==> src/rtl/condicionador_botoes_pkg.sv <==
// rtl/condicionador_botoes_pkg.sv - shared types and helpers for the pushbutton conditioner
package botoes_pkg;

    localparam int NUM_CORES = 4;

    typedef enum logic [1:0] {
        VERMELHO = 2'd0,
        AZUL     = 2'd1,
        AMARELO  = 2'd2,
        VERDE    = 2'd3
    } cor_t;

    typedef enum logic {
        OCIOSO        = 1'b0,
        ESPERA_SOLTAR = 1'b1
    } estado_botoes_t;

    function automatic logic eh_one_hot(input logic [NUM_CORES-1:0] v);
        int n;
        n = 0;
        for (int i = 0; i < NUM_CORES; i++) begin
            n = n + int'(v[i]);
        end
        return (n == 1);
    endfunction

    // Only meaningful for a one-hot vector; callers check that first.
    function automatic cor_t codifica_cor(input logic [NUM_CORES-1:0] v);
        cor_t c;
        c = VERMELHO;
        if (v[1]) c = AZUL;
        if (v[2]) c = AMARELO;
        if (v[3]) c = VERDE;
        return c;
    endfunction

endpackage

==> src/rtl/condicionador_botoes_if.sv <==
// rtl/condicionador_botoes_if.sv - raw key pins and conditioned pulses toward the game FSM
interface condicionador_botoes_if;
    import botoes_pkg::*;

    logic [NUM_CORES-1:0] btn_cor_raw;
    logic                 btn_iniciar_raw;
    logic                 btn_ultima_raw;

    logic                 Bot_Vermelho;
    logic                 Bot_Azul;
    logic                 Bot_Amarelo;
    logic                 Bot_Verde;
    logic [1:0]           cor_codigo;
    logic                 Iniciar_Jogo;
    logic                 Bot_Ultima_Sequencia;
    logic                 erro_multiplo;

    modport master (
        output btn_cor_raw, btn_iniciar_raw, btn_ultima_raw,
        input  Bot_Vermelho, Bot_Azul, Bot_Amarelo, Bot_Verde, cor_codigo,
               Iniciar_Jogo, Bot_Ultima_Sequencia, erro_multiplo
    );

    modport slave (
        input  btn_cor_raw, btn_iniciar_raw, btn_ultima_raw,
        output Bot_Vermelho, Bot_Azul, Bot_Amarelo, Bot_Verde, cor_codigo,
               Iniciar_Jogo, Bot_Ultima_Sequencia, erro_multiplo
    );

endinterface

==> src/rtl/condicionador_botoes_debouncer.sv <==
// rtl/condicionador_botoes_debouncer.sv - per-key polarity fix, 2-flop sync, debounce counter, rise detect
module debouncer_botao #(
    parameter int DEBOUNCE_CYCLES = 500000,
    parameter int ATIVO_BAIXO     = 1
) (
    input  logic clock,
    input  logic reset,
    input  logic raw,
    output logic nivel,
    output logic pulso_subida
);

    localparam int   CW      = $clog2(DEBOUNCE_CYCLES + 1);
    localparam logic INVERTE = (ATIVO_BAIXO != 0);

    logic          pressionado;
    logic          sync_0;
    logic          sync_1;
    logic          nivel_ant;
    logic [CW-1:0] contador;

    // Internally 1 means pressed, so the sync flops reset to the released level 0.
    assign pressionado = raw ^ INVERTE;

    always_ff @(posedge clock) begin
        if (reset) begin
            sync_0    <= 1'b0;
            sync_1    <= 1'b0;
            nivel     <= 1'b0;
            nivel_ant <= 1'b0;
            contador  <= '0;
        end else begin
            sync_0    <= pressionado;
            sync_1    <= sync_0;
            nivel_ant <= nivel;
            if (sync_1 != nivel) begin
                if (contador == CW'(DEBOUNCE_CYCLES - 1)) begin
                    nivel    <= sync_1;
                    contador <= '0;
                end else begin
                    contador <= contador + CW'(1);
                end
            end else begin
                contador <= '0;
            end
        end
    end

    assign pulso_subida = nivel & ~nivel_ant;

endmodule

==> src/rtl/condicionador_botoes.sv <==
// rtl/condicionador_botoes.sv - key conditioner top; MULTI_PRESS_ERR_EN enables the erro_multiplo pulse
module condicionador_botoes
    import botoes_pkg::*;
#(
    parameter int DEBOUNCE_CYCLES = 500000,
    parameter int ATIVO_BAIXO     = 1
) (
    input logic                  clock,
    input logic                  reset,
    condicionador_botoes_if.slave bus
);

    logic [NUM_CORES-1:0] nivel_cor;
    logic [NUM_CORES-1:0] press_cor;
    logic                 press_ini;
    logic                 press_ult;
    logic [1:0]           nivel_ctrl_unused;

    estado_botoes_t       estado;
    logic [NUM_CORES-1:0] bot_pulso;
    logic [1:0]           cor_reg;
    logic                 ini_reg;
    logic                 ult_reg;
    logic                 erro_rej;

    for (genvar i = 0; i < NUM_CORES; i++) begin : g_cor
        debouncer_botao #(
            .DEBOUNCE_CYCLES(DEBOUNCE_CYCLES),
            .ATIVO_BAIXO    (ATIVO_BAIXO)
        ) u_deb (
            .clock       (clock),
            .reset       (reset),
            .raw         (bus.btn_cor_raw[i]),
            .nivel       (nivel_cor[i]),
            .pulso_subida(press_cor[i])
        );
    end

    debouncer_botao #(
        .DEBOUNCE_CYCLES(DEBOUNCE_CYCLES),
        .ATIVO_BAIXO    (ATIVO_BAIXO)
    ) u_deb_iniciar (
        .clock       (clock),
        .reset       (reset),
        .raw         (bus.btn_iniciar_raw),
        .nivel       (nivel_ctrl_unused[0]),
        .pulso_subida(press_ini)
    );

    debouncer_botao #(
        .DEBOUNCE_CYCLES(DEBOUNCE_CYCLES),
        .ATIVO_BAIXO    (ATIVO_BAIXO)
    ) u_deb_ultima (
        .clock       (clock),
        .reset       (reset),
        .raw         (bus.btn_ultima_raw),
        .nivel       (nivel_ctrl_unused[1]),
        .pulso_subida(press_ult)
    );

    // Control keys bypass the colour FSM; all pulses share the same output register stage.
    always_ff @(posedge clock) begin
        if (reset) begin
            estado    <= OCIOSO;
            bot_pulso <= '0;
            cor_reg   <= 2'd0;
            ini_reg   <= 1'b0;
            ult_reg   <= 1'b0;
            erro_rej  <= 1'b0;
        end else begin
            bot_pulso <= '0;
            erro_rej  <= 1'b0;
            ini_reg   <= press_ini;
            ult_reg   <= press_ult;
            case (estado)
                OCIOSO: begin
                    if (press_cor != '0) begin
                        estado <= ESPERA_SOLTAR;
                        if (eh_one_hot(nivel_cor)) begin
                            bot_pulso <= nivel_cor;
                            cor_reg   <= codifica_cor(nivel_cor);
                        end else begin
                            erro_rej  <= 1'b1;
                        end
                    end
                end
                ESPERA_SOLTAR: begin
                    if (nivel_cor == '0) begin
                        estado <= OCIOSO;
                    end
                end
                default: estado <= OCIOSO;
            endcase
        end
    end

    assign bus.Bot_Vermelho         = bot_pulso[VERMELHO];
    assign bus.Bot_Azul             = bot_pulso[AZUL];
    assign bus.Bot_Amarelo          = bot_pulso[AMARELO];
    assign bus.Bot_Verde            = bot_pulso[VERDE];
    assign bus.cor_codigo           = cor_reg;
    assign bus.Iniciar_Jogo         = ini_reg;
    assign bus.Bot_Ultima_Sequencia = ult_reg;

`ifdef MULTI_PRESS_ERR_EN
    assign bus.erro_multiplo = erro_rej;
`else
    logic erro_rej_unused;
    assign erro_rej_unused   = erro_rej;
    assign bus.erro_multiplo = 1'b0;
`endif

endmodule

==> src/flat_wrapper.sv <==
// flat-port wrapper written by rule: the top's interface ports become plain ports
module condicionador_botoes_flat import botoes_pkg::*;
#(
    parameter int DEBOUNCE_CYCLES = 500000,
    parameter int ATIVO_BAIXO     = 1
)
  (clock, reset, bus_btn_cor_raw, bus_btn_iniciar_raw, bus_btn_ultima_raw, bus_Bot_Vermelho, bus_Bot_Azul, bus_Bot_Amarelo, bus_Bot_Verde, bus_cor_codigo, bus_Iniciar_Jogo, bus_Bot_Ultima_Sequencia, bus_erro_multiplo);
  condicionador_botoes_if bus_i ();
  input logic clock;
  input logic reset;
  input wire logic [$bits(bus_i.btn_cor_raw)-1:0] bus_btn_cor_raw;
  input wire logic [$bits(bus_i.btn_iniciar_raw)-1:0] bus_btn_iniciar_raw;
  input wire logic [$bits(bus_i.btn_ultima_raw)-1:0] bus_btn_ultima_raw;
  output wire logic [$bits(bus_i.Bot_Vermelho)-1:0] bus_Bot_Vermelho;
  output wire logic [$bits(bus_i.Bot_Azul)-1:0] bus_Bot_Azul;
  output wire logic [$bits(bus_i.Bot_Amarelo)-1:0] bus_Bot_Amarelo;
  output wire logic [$bits(bus_i.Bot_Verde)-1:0] bus_Bot_Verde;
  output wire logic [$bits(bus_i.cor_codigo)-1:0] bus_cor_codigo;
  output wire logic [$bits(bus_i.Iniciar_Jogo)-1:0] bus_Iniciar_Jogo;
  output wire logic [$bits(bus_i.Bot_Ultima_Sequencia)-1:0] bus_Bot_Ultima_Sequencia;
  output wire logic [$bits(bus_i.erro_multiplo)-1:0] bus_erro_multiplo;
  assign bus_i.btn_cor_raw = bus_btn_cor_raw;
  assign bus_i.btn_iniciar_raw = bus_btn_iniciar_raw;
  assign bus_i.btn_ultima_raw = bus_btn_ultima_raw;
  assign bus_Bot_Vermelho = bus_i.Bot_Vermelho;
  assign bus_Bot_Azul = bus_i.Bot_Azul;
  assign bus_Bot_Amarelo = bus_i.Bot_Amarelo;
  assign bus_Bot_Verde = bus_i.Bot_Verde;
  assign bus_cor_codigo = bus_i.cor_codigo;
  assign bus_Iniciar_Jogo = bus_i.Iniciar_Jogo;
  assign bus_Bot_Ultima_Sequencia = bus_i.Bot_Ultima_Sequencia;
  assign bus_erro_multiplo = bus_i.erro_multiplo;
  condicionador_botoes #(.DEBOUNCE_CYCLES(DEBOUNCE_CYCLES), .ATIVO_BAIXO(ATIVO_BAIXO)) u_core (.clock(clock), .reset(reset), .bus(bus_i));
endmodule
==> config.mk <==
export PLATFORM = asap7
export DESIGN_NAME = condicionador_botoes_flat
export DESIGN_NICKNAME = d
export VERILOG_FILES = /design/src/rtl/condicionador_botoes_pkg.sv /design/src/rtl/condicionador_botoes_if.sv /design/src/rtl/condicionador_botoes_debouncer.sv /design/src/rtl/condicionador_botoes.sv /design/src/flat_wrapper.sv
export SDC_FILE = /design/constraint.sdc
export NUM_CORES = 1
export LEC_CHECK = 0
export ABC_AREA = 1
export BUFFER_PORTS_ARGS = -buffer_cell BUFx3_ASAP7_75t_R
export CAP_MARGIN = 0
export CORE_UTILIZATION = 50
export CORNER = TC
export DETAILED_ROUTE_END_ITERATION = 8
export PLACE_DENSITY_LB_ADDON = 0.15
export SYNTH_ARGS = -nofsm -noshare
export SYNTH_HDL_FRONTEND = slang
export SYNTH_SLANG_ARGS = --single-unit
==> constraint.sdc <==
# times in ps, capacitances in fF
create_clock -name clock -period 330 [get_ports clock]
set_clock_uncertainty 15 [all_clocks]
set_input_delay 33 -clock clock [delete_from_list [all_inputs] [get_ports clock]]
set_output_delay 33 -clock clock [all_outputs]
set_load 10 [all_outputs]
==> results.txt, run 1 <==
The run finished with clean final reports. Setup violations remaining at the end of the flow were counted as 0. The setup path with the least slack is of type reg2reg.

The detailed-route wire length per cell is 1.450 microns. After floorplanning, the core was sized to cover 239.3 sq um. The final weighted congestion in routability-driven placement was 0.5347; the vias after detailed routing was 6821. The netlist area before placement is 121.4 sq um.

The initialized floorplan defines 57 standard-cell rows. Data on the critical path is required at its endpoint by 384 ps. Number of max-slew violations in the final report: 0. The hold violation total from the final report is 0.

Entering global routing, the biggest net connects 21 pins. The tools report the detailed-routing iteration count for the pre-antenna-repair pass as 2. The run gives 309.2 sq um as the die outline area.

The number of global-route vias before repair is 6620. The number of cells upsized or downsized after cts was 0; the clock net sink count was 147. STA classifies the critical path endpoint as a flip-flop.

For the final routed database, the setup TNS stands at 0 ps. The total congestion overflow after global routing is 0, and the detailed placer's ending HPWL is 1.223 mm. After clock tree synthesis, the setup repair step added 0 buffers. The logs give 999 for the net count reported at finish and 336 ps for the critical path arrival.

Post-synthesis async set-or-reset flop share: 0%. Clock-pin slew was measured on the worst setup and hold paths at 15 ps. The origin of the worst setup path is u_core.u_deb_iniciar.contador[2]. The predominant post-synthesis flop cell is DFFHQNx1_ASAP7_75t_R.

The quantity of I/O buffers inserted on ports works out to 15. The slowest stage of the critical path belongs to the cell DFFHQNx1_ASAP7_75t_R. Global routing used 6.921% of the available tracks across all layers.

In this run the vertical extent of the chip is 17.58 microns. The run gives 1041 uW as the total power. Counting every net in the synthesized netlist gives 950. The worst register-to-register path has a depth of 7. The tightest min-delay check is of the in2reg type. The final non-filler cell area came out at 131.4 sq um. The number of antenna diodes in the final layout is 0. The fraction of the cycle the final worst path needs is 85.41%.

At the pin with the least slew margin, the transition time is 111.0 ps. In this run the power density over the cells is 7924 mW/mm^2. VDD sags by at most 0.003909 V.

For this run, the slowest stage of the critical path takes 71 ps. The routed design could run at a clock period as short as 281.9 ps. Summed over all layers, the routed wires come to 1.618 mm.

The worst setup path is launched from a flip-flop. The number of cells produced by synthesis is 942. From synthesis to final layout, the design area changed by 8.201%.

The critical path ends at u_core.u_deb_iniciar.contador[18]. The placement-stage worst setup slack was 48.66 ps; the maximum clock insertion buffer count was 2. Summing all placed instances gives a cell area of 124.5 sq um. Summed over all cells, the static leakage comes to 0.1083 uW. The number of warning messages in the yosys log was 1; the post-detailed-route via-to-cell ratio was 6.112. Headroom to the max-slew limit came out at 65.30%.

The floorplan step set the die width to 17.58 microns. The startpoint of the worst register-to-register path is u_core.u_deb_iniciar.contador[2]. Once detail routing completed, the nets flagged for antenna violations numbered 0. The number of maximum-capacitance constraint violations came out at 0.

Once the floorplan was initialized, standard cells occupied 50.73% of the core. For the number of hold buffers added after cts, the log shows 27. The tightest hold path in the finished design has a slack of 1.847 ps. The tools report the terminus of the critical flop-to-flop path as u_core.u_deb_iniciar.contador[18]. Synthesis-stage register bit count: 147. The layout has 1289 filler cells. The root buffer cell chosen for the clock tree is BUFx4_ASAP7_75t_R.

For the initial DRC count, the log shows 63. For the CTS H-tree depth, the log shows 4. Static timing analysis puts the maximum clock frequency at 3.548 GHz.

The mean area per synthesized cell was 0.1289 sq um. The tools report the source-to-sink clock delay at the later pin of the worst-skew pair as 84 ps. Setup repair after global routing left no endpoint under its margin. 17 I/O pins were placed.

The smallest setup slack after layout was 48.14 ps; the count of unresolved DRC violations after routing was 0. TritonCTS built the clock tree. The first global-routing pass estimated 2.849 mm of wire. The fraction of final layout cells sized beyond drive strength 1 works out to 21.16%. Of the synthesized area, sequential elements account for 35.30%. The number of buffers created by CTS is 17, and the unique cell type count in the Yosys netlist is 34. Flop-to-flop setup slack: 48 ps.

Traced cell by cell, the critical path runs through NOR2x2, NAND2x2, INVx5, NAND3x2, OAI21x1, BUFx6f, AOI21x1. The top fanout value on the critical path is 11.
## worst max-delay path: cells and delay by family (launching register included)
| family | cells | cell delay (ps) |
|---|---|---|
| buf+inv | 2 | 54 |
| simple gates | 3 | 69 |
| compound gates | 2 | 51 |
| flops | 1 | 71 |
## synth_stat cells (all sizes together) (2+ instances only)
cell type	instances	share of area [%]
DFFHQN	147	35
OAI21	45	4.3
BUF	22	2.1
AND4	8	0.67
AOI22	2	0.24
AO21	9	0.65
XOR2	37	4.9
OR3	5	0.36
NAND2	130	9.8
INV	113	4.2
OR2	2	0.14
OR4	2	0.17
NOR2	227	17
AND3	23	1.7
AND2	30	2.2
NAND3	41	5.7
XNOR2	19	2.5
NOR3	18	2.4
AOI21	46	4.4
OA211	2	0.19
OA21	12	1.0
## routing by layer
metal	share of wire [%]	vias up	wire length, microns	global-route usage, %
M4	4.1	27	66	2.040
M2	47	3658	755	16.64
M7	0	-	0	0
M6	0	0	0	0
M3	48	115	771	13.52
M5	1.5	0	24	1.620
M1	-	3021	-	-
## layout by cell type (no fill, tap or decap), drive strengths merged, types with 5 or more instances in the layout
cell type	count
AND4	8
INV	119
NOR3	18
OAI21	45
XNOR2	19
XOR2	37
OA21	12
BUF	76
AOI21	46
NOR2	227
OR3	5
DFFHQN	147
NAND3	41
AND3	23
AO21	9
AND2	30
NAND2	130
## logic make-up (layout without fill, tap and decap cells)
| kind of cell | Yosys count | after routing | share of synthesized area (%) |
|---|---|---|---|
| other | 1 | 1 | 0.03602 |
| AOI/OAI and AO/OA | 117 | 117 | 11.02 |
| buffers and inverters | 135 | 195 | 6.220 |
| and+or+nand+nor | 486 | 486 | 40.01 |
| xor gates and xnor gates | 56 | 56 | 7.409 |
| DFF | 147 | 147 | 35.30 |
## flip-flops by register name (all words and copies together) (netlist names)
register / flops
u_core.g_cor.u_deb.contador: 76
u_core.u_deb_iniciar.contador: 19
u_core.u_deb_ultima.contador: 19
u_core.bot_pulso: 4
u_core.g_cor.u_deb.nivel: 4
u_core.g_cor.u_deb.nivel_ant: 4
u_core.g_cor.u_deb.sync_0: 4
u_core.g_cor.u_deb.sync_1: 4
u_core.bus.cor_codigo: 2
u_core.bus.Bot_Ultima_Sequencia: 1
u_core.bus.Iniciar_Jogo: 1
u_core.estado: 1
u_core.u_deb_iniciar.nivel: 1
u_core.u_deb_iniciar.nivel_ant: 1
u_core.u_deb_iniciar.sync_0: 1
u_core.u_deb_iniciar.sync_1: 1
u_core.u_deb_ultima.nivel: 1
u_core.u_deb_ultima.nivel_ant: 1
u_core.u_deb_ultima.sync_0: 1
u_core.u_deb_ultima.sync_1: 1
## layout make-up
cell class              count  area [sq um]  share of cell area (%)
multi-input cells         659         70.96                   54.01
flip-flops and latches    147         42.87                   32.63
inverters                 113         5.059                   3.851
clock buffers              24         4.403                   3.351
repair buffers             52         4.214                   3.207
well taps                 114         3.324                   2.530
clock inverters             6        0.5103                  0.3884
tie cells                   1       0.04374                 0.03329
## worst min-delay path by stage
| stage | to | start | slack [ps] | cells after the start |
|---|---|---|---|---|
| after floorplan | u_core.g_cor[0].u_deb.sync_0 | bus_btn_cor_raw[0] | 13 | 1 |
| after global placement | u_core.u_deb_iniciar.sync_0 | bus_btn_iniciar_raw | 31 | 2 |
| after detailed placement | u_core.g_cor[3].u_deb.sync_0 | bus_btn_cor_raw[3] | 31 | 2 |
| after CTS | u_core.bus.cor_codigo[1] | reset | 3 | 4 |
| after global routing | u_core.bus.cor_codigo[0] | reset | 0.08 | 4 |
| final | u_core.bus.cor_codigo[1] | reset | 2 | 4 |
## where the power goes
group	switching, uW	internal (uW)	leakage, uW	total (uW)
sequential	2.01	532	0.0322	534
combinational	13.8	11.0	0.0690	24.9
clock	205	277	0.00702	482
total	221	820	0.108	1040
## through the flow
stage / util, % / cells
final: 54.89 / 1116
after detailed placement: 52.02 / 1059
after global routing: 54.89 / 1116
after CTS: 54.89 / 1116
after global placement: 52.02 / 1059
after floorplan: - / 942
Power figures use the tool's default switching activity.
==> run 2, diff against run 1 <==
- HOLD_SLACK_MARGIN: unset -> 15.0
==> run 2 against run 1 <==
Compared with the run above: sequential share of layout area down 0.11 points; global-route usage barely moved; clock power is essentially flat; critical path type unchanged; sequential power about the same; combinational power up 4%; utilization grew 0.18 points; fmax rose by 0.58%; final cell count is 0.54% higher; setup slack improved by 1.6 ps; worst hold slack improved by 18 ps; design area rose by 0.33%.
==> results.txt, run 2 (synthesis results as in run 1) <==
The run finished with clean final reports. The worst hold path was traced through 7 stages. Counting the buffers created by CTS gives 17. The clock tree synthesis step divided the H-tree into 4 levels.

Traced cell by cell, the critical path runs through NOR2x2, NAND2x2, INVx5, NAND3x2, OAI21x1, BUFx6f, AOI21x1. Leaving out fill and tap cells, the most frequent cell in the layout is NOR2x1_ASAP7_75t_R. In this run, placement finished with an instance count of 1059. The logs give 0 for the total setup violations reported at the end of the flow and 221.1 uW for the net switching component of the power.

In the layout the commonest cells are NOR2x1_ASAP7_75t_R, DFFHQNx1_ASAP7_75t_R, NAND2x1_ASAP7_75t_R. The reported leakage power was 0.1087 uW. The signed area change from the synthesized netlist to the final layout is 8.562%, and the count of unresolved DRC violations after routing is 0. In the finished design, the share of the clock period the worst path needs comes to 84.92%. The flip-flop count of the largest register, all copies and words added works out to 76. The class of the most critical hold timing path is in2reg. The initial utilization of the core area, before any placement, comes to 50.73%. The logs give 6.943% for the total routing resource utilization after global routing and 51.2% for the share of power burned in registers.

Data arrives at the worst endpoint at 335 ps. The tools report the endpoint class of the critical path as a flip-flop. The hold violation total from the final report came out at 0.

Across all layers, the routed design uses 6834 vias. The run gives 0 as the number of max-slew violations in the final report. The type of element launching the critical path was a flip-flop.

The register with the most flip-flops in the final layout is u_core.g_cor.u_deb.contador. Across the VDD grid, the largest voltage drop is 0.003911 V. 17 I/O pins were placed. The tools report the global-route wire length before repair as 2.860 mm.

Internal power: 821.0 uW. The clock net in this run drives a total of 147 sinks. The floorplan step defined a die boundary enclosing 309.2 sq um. After the last flow step, the layout net total stands at 1005. The source-to-sink clock delay at the later pin of the worst-skew pair came out at 84 ps. The post-detailed-route via-to-cell ratio is 6.091. The number of maximum-capacitance constraint violations is 0. In this run the power density over the cells is 7907 mW/mm^2. Of all nets on the critical path, the largest fanout is 11.

TritonCTS built the clock tree. Initial DRC count: 56. The number of gates resized after CTS was 0. The tools report the final standard cell utilization of the core as 55.07%. After clock tree synthesis, the clock-pin slew on the worst setup and hold paths is 15 ps. The congestion estimate from routability-driven global placement came to 0.5347. The maximum achievable frequency was 3.568 GHz. Setup repair after global routing left no endpoint under its margin.

Setup total negative slack on the finished layout was measured at 0 ps. The worst setup path is of the reg2reg kind. The final critical delay including setup and external delays is 280.2 ps. The logs give 65.29% for the worst relative slew slack and 1122 for the number of non-filler instances in the completed layout. The largest registers in the layout are u_core.g_cor.u_deb.contador: 76 flops, u_core.u_deb_iniciar.contador: 19 flops, u_core.u_deb_ultima.contador: 19 flops.

The placement-stage worst setup slack is 48.66 ps, and the actual transition at the worst max-transition pin is 111.1 ps. The floorplan die height was 17.58 microns; the fraction of power spent switching nets was 21.22%. The core footprint was 239.3 sq um.

The clock passes through at most 2 buffers. Entering global routing, the biggest net connects 21 pins. The M2 wire length is 752 microns, and the smallest setup slack after layout is 49.76 ps. The pre-antenna-repair detailed-routing pass consisted of 2 iterations. The post-detailed-routing wire length was 1.614 mm; the number of rows in the core area was 57. Tracing the worst setup path back leads to its startpoint at u_core.u_deb_iniciar.contador[2]. The worst-case reg-to-reg path depth is 7. The largest stage delay on the critical path is 71 ps.

The number of global-route vias before repair is 6653. The run gives 384 ps as the data required time of the critical path. The startpoint of the worst hold path was reset.

Detailed routing placed a total of 65 microns of wire on M4. In this run the clock root is driven by a BUFx4_ASAP7_75t_R. Total power for the finished layout comes to 1042 uW. The quantity of I/O buffers inserted on ports was 15.

For this design, the slowest cell found on the critical path is DFFHQNx1_ASAP7_75t_R. Detailed placement finished with a half-perimeter wire length of 1.223 mm. The detail route stage leaves a number of antenna-violating nets equal to 0. After global routing the overflow that remains totals 0.

The die is 17.58 microns wide. The detailed-route wire length per cell came out at 1.439 microns. Startpoint of the worst register-to-register path: u_core.u_deb_iniciar.contador[2]. After detailed routing, the M3 layer carries 773 microns of wire. The antenna diode count was 0. The post-route netlist has 21.63% of its cells at a drive strength greater than 1. In this run, the clock network consumes 46.3% of the power.

Of the total power, combinational logic draws 2.5%.
run 2: power groups by stage:
stage          combinational, uW  sequential, uW  clock, uW
5_1_grt                     27.5             533        507
3_3_place_gp                19.8             551          0
2_1_floorplan               17.1             550          0
4_1_cts                     26.3             534        490
3_5_place_dp                19.8             551          0
6_report                    26.0             534        482
run 2: critical path, delay by kind of cell (launching register included):
family	cells	cell delay, ps
flip-flops	1	71
AND/OR/NAND/NOR	3	69
buffers and inverters	2	55
AO/OA/AOI/OAI	2	50
run 2: per-stage QoR:
step           hold WS (ps)  area, sq um
2_1_floorplan         13.50        121.4
3_3_place_gp          30.65        124.5
3_5_place_dp          30.85        124.5
4_1_cts               17.13        131.8
5_1_grt               15.21        131.8
6_report              19.93        131.8
run 2: worst paths after layout:
path / endpoint / slack (ps)
setup / recovery: u_core.u_deb_iniciar.contador[18] / 50
hold reg to reg: u_core.u_deb_iniciar.sync_1 / 30
setup reg to reg: u_core.u_deb_iniciar.contador[18] / 50
hold / removal: u_core.g_cor[1].u_deb.nivel / 20
run 2: timing repair:
| action | 4_1_cts | 5_1_grt |
|---|---|---|
| endpoints found under the setup margin | 0 | 0 |
| endpoints found under the hold margin | 35 | 0 |
| setup buffers | 0 | 0 |
| hold buffers | 33 | 0 |
run 2: area by class of cell:
class                           instances  area [sq um]
Timing Repair Buffer                   58         4.651
Tap cell                              114         3.324
Sequential cell                       147         42.87
Tie cell                                1       0.04374
Clock buffer                           24         4.403
Multi-Input combinational cell        659         70.96
Clock inverter                          6        0.5103
Inverter                              113         5.059
Fill cell                            1294         107.5
run 2: layer usage:
layer / up-vias / share of wire, % / GRT usage (%)
M7: - / 0 / 0
M5: 0 / 1.5 / 1.620
M3: 120 / 48 / 13.59
M6: 0 / 0 / 0
M1: 3033 / - / -
M4: 27 / 4.0 / 2.027
M2: 3654 / 47 / 16.69
